### src/rtl/spi_slave_bridge.sv
// spi_slave_bridge: SPI mode-0 slave moving tagged words between a host and core-side FIFOs
module spi_slave_bridge #(
  parameter int W = 32,
  parameter int TAG_W = 4,
  parameter int TX_DEPTH = 64,
  parameter int RX_DEPTH = 16,
  parameter int URGENT_LVL = 48
) (
  input  logic         clk,
  input  logic         rst,
  input  logic         spi_clk,
  input  logic         spi_mosi,
  input  logic         spi_cs,
  output logic         spi_miso,
  output logic         gpio_rd_valid,
  output logic         gpio_rd_urgent,
  input  logic         gpio_rd_cntreq,
  input  logic         wr_en,
  input  logic [W-1:0] wr_din,
  output logic         wr_full,
  input  logic         rd_en,
  output logic         rd_rdy,
  output logic [W-1:0] rd_dout,
  output logic [7:0]   rx_ovf_cnt,
  output logic [7:0]   short_cnt
);
  localparam int CNT_W = $clog2(TX_DEPTH + 1);
  localparam int SH_W = W - TAG_W - 4 - CNT_W;
  localparam int TX_AW = $clog2(TX_DEPTH);
  localparam int RX_AW = $clog2(RX_DEPTH);
  localparam int RX_CW = $clog2(RX_DEPTH + 1);
  localparam int BC_W = $clog2(W + 1);
  typedef enum logic [1:0] {S_IDLE, S_FIFO, S_STAT} src_t;
  logic [2:0] sck_s, cs_s, cr_s;
  logic [1:0] mosi_s;
  logic armed, active, stat_pending, status_ok;
  logic [BC_W-1:0] bit_cnt;
  logic [W-1:0] tx_sh, rx_sh, stat_word, load_word;
  src_t src, sel;
  logic [SH_W-1:0] shadow;
  logic [CNT_W-1:0] cnt_snap, snap_n, tx_cnt, avail;
  logic [W-1:0] tx_mem [TX_DEPTH];
  logic [W-1:0] rx_mem [RX_DEPTH];
  logic [TX_AW-1:0] tx_wp, tx_rp;
  logic [RX_AW-1:0] rx_wp, rx_rp;
  logic [RX_CW-1:0] rx_cnt;
  logic sck_rise, sck_fall, cs_fall, cs_rise, cr_edge, done, pop_tx, push_tx;
  logic push_rx, push_rx_ok, pop_rx, stat_n;
  // Edge pulses, FIFO handshakes and the next TX word as seen after this cycle's pop/request
  always_comb begin
    sck_rise = sck_s[1] & ~sck_s[2];
    sck_fall = ~sck_s[1] & sck_s[2];
    cs_fall = armed & ~cs_s[1] & cs_s[2];
    cs_rise = cs_s[1] & ~cs_s[2];
    cr_edge = cr_s[1] ^ cr_s[2];
    done = active & (bit_cnt == BC_W'(W));
    pop_tx = done & (src == S_FIFO);
    push_tx = wr_en & (|wr_din[W-1 -: TAG_W]) & (tx_cnt != CNT_W'(TX_DEPTH));
    push_rx = done & (|rx_sh[W-1 -: TAG_W]);
    push_rx_ok = push_rx & (rx_cnt != RX_CW'(RX_DEPTH));
    rd_rdy = rx_cnt != '0;
    pop_rx = rd_en & rd_rdy;
    rd_dout = rd_rdy ? rx_mem[rx_rp] : '0;
    stat_n = cr_edge | (stat_pending & ~(done & (src == S_STAT)));
    snap_n = cr_edge ? tx_cnt : cnt_snap;
    avail = tx_cnt - CNT_W'(pop_tx);
    sel = stat_n ? S_STAT : (avail != '0) ? S_FIFO : S_IDLE;
    stat_word = {{TAG_W{1'b0}}, 1'b1, sel == S_STAT, avail == '0, status_ok,
                 (sel == S_STAT) ? snap_n : avail, shadow};
    load_word = (sel == S_FIFO) ? tx_mem[tx_rp + TX_AW'(pop_tx)] : stat_word;
  end
  // Request line is a free-running toggle; its chain needs no reset
  always_ff @(posedge clk) cr_s <= {cr_s[1:0], gpio_rd_cntreq};
  // FIFO storage
  always_ff @(posedge clk) begin
    if (push_tx) tx_mem[tx_wp] <= wr_din;
    if (push_rx_ok) rx_mem[rx_wp] <= rx_sh;
  end
  // Pin synchronisers, frame engine, FIFO pointers, status capture and counters
  always_ff @(posedge clk) begin
    if (rst) begin
      sck_s <= '0;
      cs_s <= '0;
      mosi_s <= '0;
      armed <= 1'b0;
      active <= 1'b0;
      bit_cnt <= '0;
      tx_sh <= '0;
      rx_sh <= '0;
      src <= S_IDLE;
      stat_pending <= 1'b0;
      status_ok <= 1'b0;
      shadow <= '0;
      cnt_snap <= '0;
      tx_cnt <= '0;
      tx_wp <= '0;
      tx_rp <= '0;
      rx_cnt <= '0;
      rx_wp <= '0;
      rx_rp <= '0;
      rx_ovf_cnt <= '0;
      short_cnt <= '0;
      spi_miso <= 1'b0;
      gpio_rd_valid <= 1'b0;
      gpio_rd_urgent <= 1'b0;
      wr_full <= 1'b0;
    end else begin
      sck_s <= {sck_s[1:0], spi_clk};
      cs_s <= {cs_s[1:0], spi_cs};
      mosi_s <= {mosi_s[0], spi_mosi};
      armed <= armed | cs_rise;
      stat_pending <= stat_n;
      cnt_snap <= snap_n;
      spi_miso <= active & tx_sh[W-1];
      if (done) begin
        bit_cnt <= '0;
        tx_sh <= load_word;
        src <= sel;
      end else if (active & sck_rise) begin
        bit_cnt <= bit_cnt + 1'b1;
        rx_sh <= {rx_sh[W-2:0], mosi_s[1]};
      end else if (active & sck_fall & (bit_cnt != '0)) begin
        tx_sh <= {tx_sh[W-2:0], 1'b0};
      end
      if (cs_fall) begin
        active <= 1'b1;
        bit_cnt <= '0;
        tx_sh <= load_word;
        src <= sel;
      end
      if (active & cs_rise) begin
        active <= 1'b0;
        bit_cnt <= '0;
        if (!done && bit_cnt != '0 && short_cnt != 8'hFF) short_cnt <= short_cnt + 8'd1;
      end
      if (wr_en & ~|wr_din[W-1 -: TAG_W]) begin
        shadow <= wr_din[SH_W-1:0];
        status_ok <= 1'b1;
      end
      tx_cnt <= tx_cnt + CNT_W'(push_tx) - CNT_W'(pop_tx);
      tx_wp <= tx_wp + TX_AW'(push_tx);
      tx_rp <= tx_rp + TX_AW'(pop_tx);
      gpio_rd_valid <= tx_cnt != '0;
      gpio_rd_urgent <= tx_cnt >= CNT_W'(URGENT_LVL);
      wr_full <= tx_cnt == CNT_W'(TX_DEPTH);
      rx_cnt <= rx_cnt + RX_CW'(push_rx_ok) - RX_CW'(pop_rx);
      rx_wp <= rx_wp + RX_AW'(push_rx_ok);
      rx_rp <= rx_rp + RX_AW'(pop_rx);
      if (push_rx & ~push_rx_ok & (rx_ovf_cnt != 8'hFF)) rx_ovf_cnt <= rx_ovf_cnt + 8'd1;
    end
  end
endmodule

### config.mk
export PLATFORM = asap7
export DESIGN_NAME = spi_slave_bridge
export DESIGN_NICKNAME = d
export VERILOG_FILES = /design/src/rtl/spi_slave_bridge.sv
export SDC_FILE = /design/constraint.sdc
export NUM_CORES = 2
export LEC_CHECK = 0
export BUFFER_PORTS_ARGS = -buffer_cell BUFx2_ASAP7_75t_R
export CAP_MARGIN = 5
export CORE_ASPECT_RATIO = 0.8
export CORE_MARGIN = 2
export CORE_UTILIZATION = 57
export CORNER = TC
export CTS_BUF_LIST = BUFx16f_ASAP7_75t_R
export DETAILED_ROUTE_END_ITERATION = 10
export PLACE_DENSITY = 0.76
export SLEW_MARGIN = 5
export SYNTH_ARGS = -nofsm -noshare
export SYNTH_HDL_FRONTEND = slang
export SYNTH_SLANG_ARGS = --single-unit
### constraint.sdc
# times in ps, capacitances in fF
create_clock -name clk -period 490 [get_ports clk]
set_input_delay 98 -clock clk [delete_from_list [all_inputs] [get_ports clk]]
set_output_delay 98 -clock clk [all_outputs]
set_load 0.5 [all_outputs]
==> results.json <==
{
  "status": "finished with violations",
  "violations": "slew limit, setup timing",
  "report.final.setup_viol": 63,
  "rr_worst_depth": 11,
  "grt_pass1_vias": 121000,
  "wl_m2_mm": 18.9,
  "holdPathStages": 2,
  "synth_seq_cells": 2723,
  "tightestPinTransition_ps": 390,
  "rows": 192,
  "maxCapViolCount": 0,
  "ant_nets": 0,
  "holdCritPathClass": "input pin to flop",
  "min_to": "sck_s[1]",
  "crit_start": "active",
  "synthCells": 15200,
  "r2r_end": "tx_sh[23]",
  "fmax_ghz": 1.80,
  "top_level_ports": 93,
  "port_buffers": 92,
  "m3_length_mm": 23.7,
  "clockRootBuffer": "BUFx16f",
  "die_h_microns": 56.2,
  "drc": 0,
  "cts_buffers": 149,
  "hold_start": "rst",
  "die_area_sq_mm": 0.00389,
  "dpl_worst_slack_ps": -12.8,
  "crit_fanout": 67,
  "period_needed_ps": 556,
  "power.density_mw_per_mm2": 6890,
  "yosys.area.top_type": "DFFHQNx1",
  "gp_congestion": 0.632,
  "regArea_sq_um": 794,
  "hpwl_mm": 36.3,
  "worstSetupStartpointType": "flop",
  "gr-total-overflow": 0,
  "power_uw": 14200,
  "drv_slew": 49,
  "n_antenna_cell": 0,
  "p_leak_uw": 2.40,
  "r2r_start": "active",
  "crit_required_ps": 596,
  "synth_nets": 15200,
  "async_flop_share": 0,
  "multi_input_area_sq_mm": 0.00101,
  "syn-cell-area_sq_mm": 0.00194,
  "end_kind": "flop",
  "vias": 148000,
  "fillers": 16900,
  "area_delta_synth_final_pct": 6.18,
  "drtIter0Drc": 4533,
  "grt.total_usage": 0.159,
  "core_area_sq_mm": 0.00338,
  "peakVddDrop_v": 0.00541,
  "initial_utilization": 0.575,
  "cts_tree": "built",
  "dr_wl_m4_mm": 12.0,
  "clock_sinks": 2723,
  "firstDrtPassIters": 8,
  "viasPerCell": 9.52,
  "htreeDepth": 4,
  "ys_dominant_reg_cell": "DFFHQNx1",
  "max_slew_margin": -0.220,
  "nets": 14900,
  "synth_area_leaders": "DFFHQNx1 41%, OA21x2 8.8%, NAND2x1 8.1%, AO21x1 7.2%, BUFx2 6.2%",
  "fin_ws_ps": -65.9,
  "drive_gt1_frac": 0.325,
  "fin_crit_sh": 1.13,
  "grt_start_max_net_pins": 111,
  "die_w_microns": 69.3,
  "ys_types": 45,
  "yosysSeqAreaShare": 0.409,
  "postSynthAreaPerCell_sq_um": 0.128,
  "finalHoldViolations": 0,
  "yosysWarnings": 1,
  "netlist.area_leader.share": 0.409,
  "finalInstanceArea_sq_mm": 0.00206,
  "cts_buffer_depth": 4,
  "fin_skew_ps": 16.7,
  "rrSetupSlack_ps": -66,
  "crit_arrival_ps": 662,
  "wirelength_mm": 56.0,
  "grt_first_pass_wirelength_mm": 76.8,
  "placedInstanceArea_sq_mm": 0.00195,
  "wl_per_cell_microns": 3.60,
  "crit_type": "flop to flop",
  "clkTransAtPathRegs_ps": 17,
  "clock_latency_ps": 125,
  "rsz0062_at_grt": "true"
}
metrics by stage:
step	utilization	cells	hold WS, ps	setup TNS, ps
after global placement	0.578	15100	43.5	-63.3
after floorplan	-	15200	42.4	-41.3
after detailed placement	0.578	15100	44.0	-89.8
final	0.610	15600	22.2	-1964
after global routing	0.610	15600	17.5	-2281
after CTS	0.599	15400	1.75	-1497
registers in the layout, indices dropped and copies added, names as in the netlist, 2 cells and up:
signal / flops
tx_mem: 2048
rx_mem: 512
rx_sh: 32
tx_sh: 32
shadow: 17
rx_ovf_cnt: 8
short_cnt: 8
cnt_snap: 7
tx_cnt: 7
bit_cnt: 6
tx_rp: 6
tx_wp: 6
rx_cnt: 5
rx_rp: 4
rx_wp: 4
cr_s: 3
cs_s: 3
sck_s: 3
mosi_s: 2
src: 2
report_power, final:
group          leakage, uW  internal (uW)  switching [uW]
logic                 1.72           1270             953
clock network       0.0925           2420            2440
registers            0.583           6920             191
critical path, cell delays in order, from the launching register on:
cell	delay (ps)
DFFHQNx1	58
NOR2x1	20
AND3x2	30
BUFx6f	28
AND4x1	65
AO21x1	23
OA211x2	31
OA211x2	40
OR4x1	41
OA211x2	42
OA21x2	28
OAI22x1	13
worst max path at each step:
stage	to	slack, ps	depth (start not counted)
finish	tx_sh[23]	-66	11
global route	rd_dout[30]	-63	9
floorplan	tx_cnt[5]	-24	19
detailed placement	tx_sh[17]	-13	12
CTS	rd_dout[21]	-55	9
global placement	tx_sh[24]	-7	14
logic make-up (layout without fill, tap and decap cells):
group	Yosys count	after routing	share of synthesized area
DFF	2723	2723	0.409
AOI/OAI and AO/OA	4789	4789	0.261
buffers and inverters	2069	1889	0.0726
adders and majority gates	3	3	0.000315
and+or+nand+nor	5544	5545	0.254
xor gates and xnor gates	35	36	0.00290
cell usage after synthesis (27+ instances only):
cell	n
BUFx3	44
OA33x2	90
AND3x1	584
OAI21x1	42
AND5x1	32
NOR2x1	1045
AND2x2	607
XNOR2x2	27
AOI21x1	222
OR2x2	74
AND4x1	341
OA211x2	644
AO32x1	30
AO221x1	263
OA21x2	1674
OA22x2	134
OR3x1	948
BUFx2	1640
NAND2x1	1804
DFFHQNx1	2723
INVx1	375
AO21x1	1599
OR4x1	85
cell usage in the layout, fill, tap and decap left out, types with 27 or more instances in the layout:
cell type	n
OR4x1	85
XNOR2x2	27
AOI21x1	222
AND2x2	596
AND5x1	32
AO221x1	263
AO21x1	1593
OA33x2	90
BUFx12f	127
INVx1	383
BUFx2	96
BUFx6f	386
BUFx3	534
INVx2	40
AND3x1	577
OR2x2	74
DFFHQNx1	2716
NOR2x1	1045
OA22x2	134
AO32x1	30
BUFx4f	46
OAI21x1	42
AND4x1	329
OA211x2	644
NAND2x1	1789
OA21x2	1674
OR3x1	942
BUFx16f	180
layout make-up:
cell class | instances | area share
well taps | 578 | 0.00817
multi-input cells | 10400 | 0.490
inverters | 376 | 0.00824
clock inverters | 92 | 0.00375
flip-flops and latches | 2723 | 0.385
clock buffers | 167 | 0.0260
repair buffers | 1254 | 0.0790
metal layers:
layer	GRT usage	share of wire	up-vias
M1	-	-	52000
M6	0.00213	0.0032	6
M5	0.0217	0.022	120
M2	0.396	0.34	80200
M3	0.281	0.42	14700
M4	0.0812	0.21	1116
M7	0.000665	0.00050	-
timing repair:
action                                  CTS  global route
gates resized for setup                 121           380
endpoints found under the setup margin   62            70
pin swaps                                12           198
endpoints found under the hold margin     4             0
setup buffers                            15           102
cloned                                   16            71
hold buffers                              9             0
(Power assumes the default switching activity.)
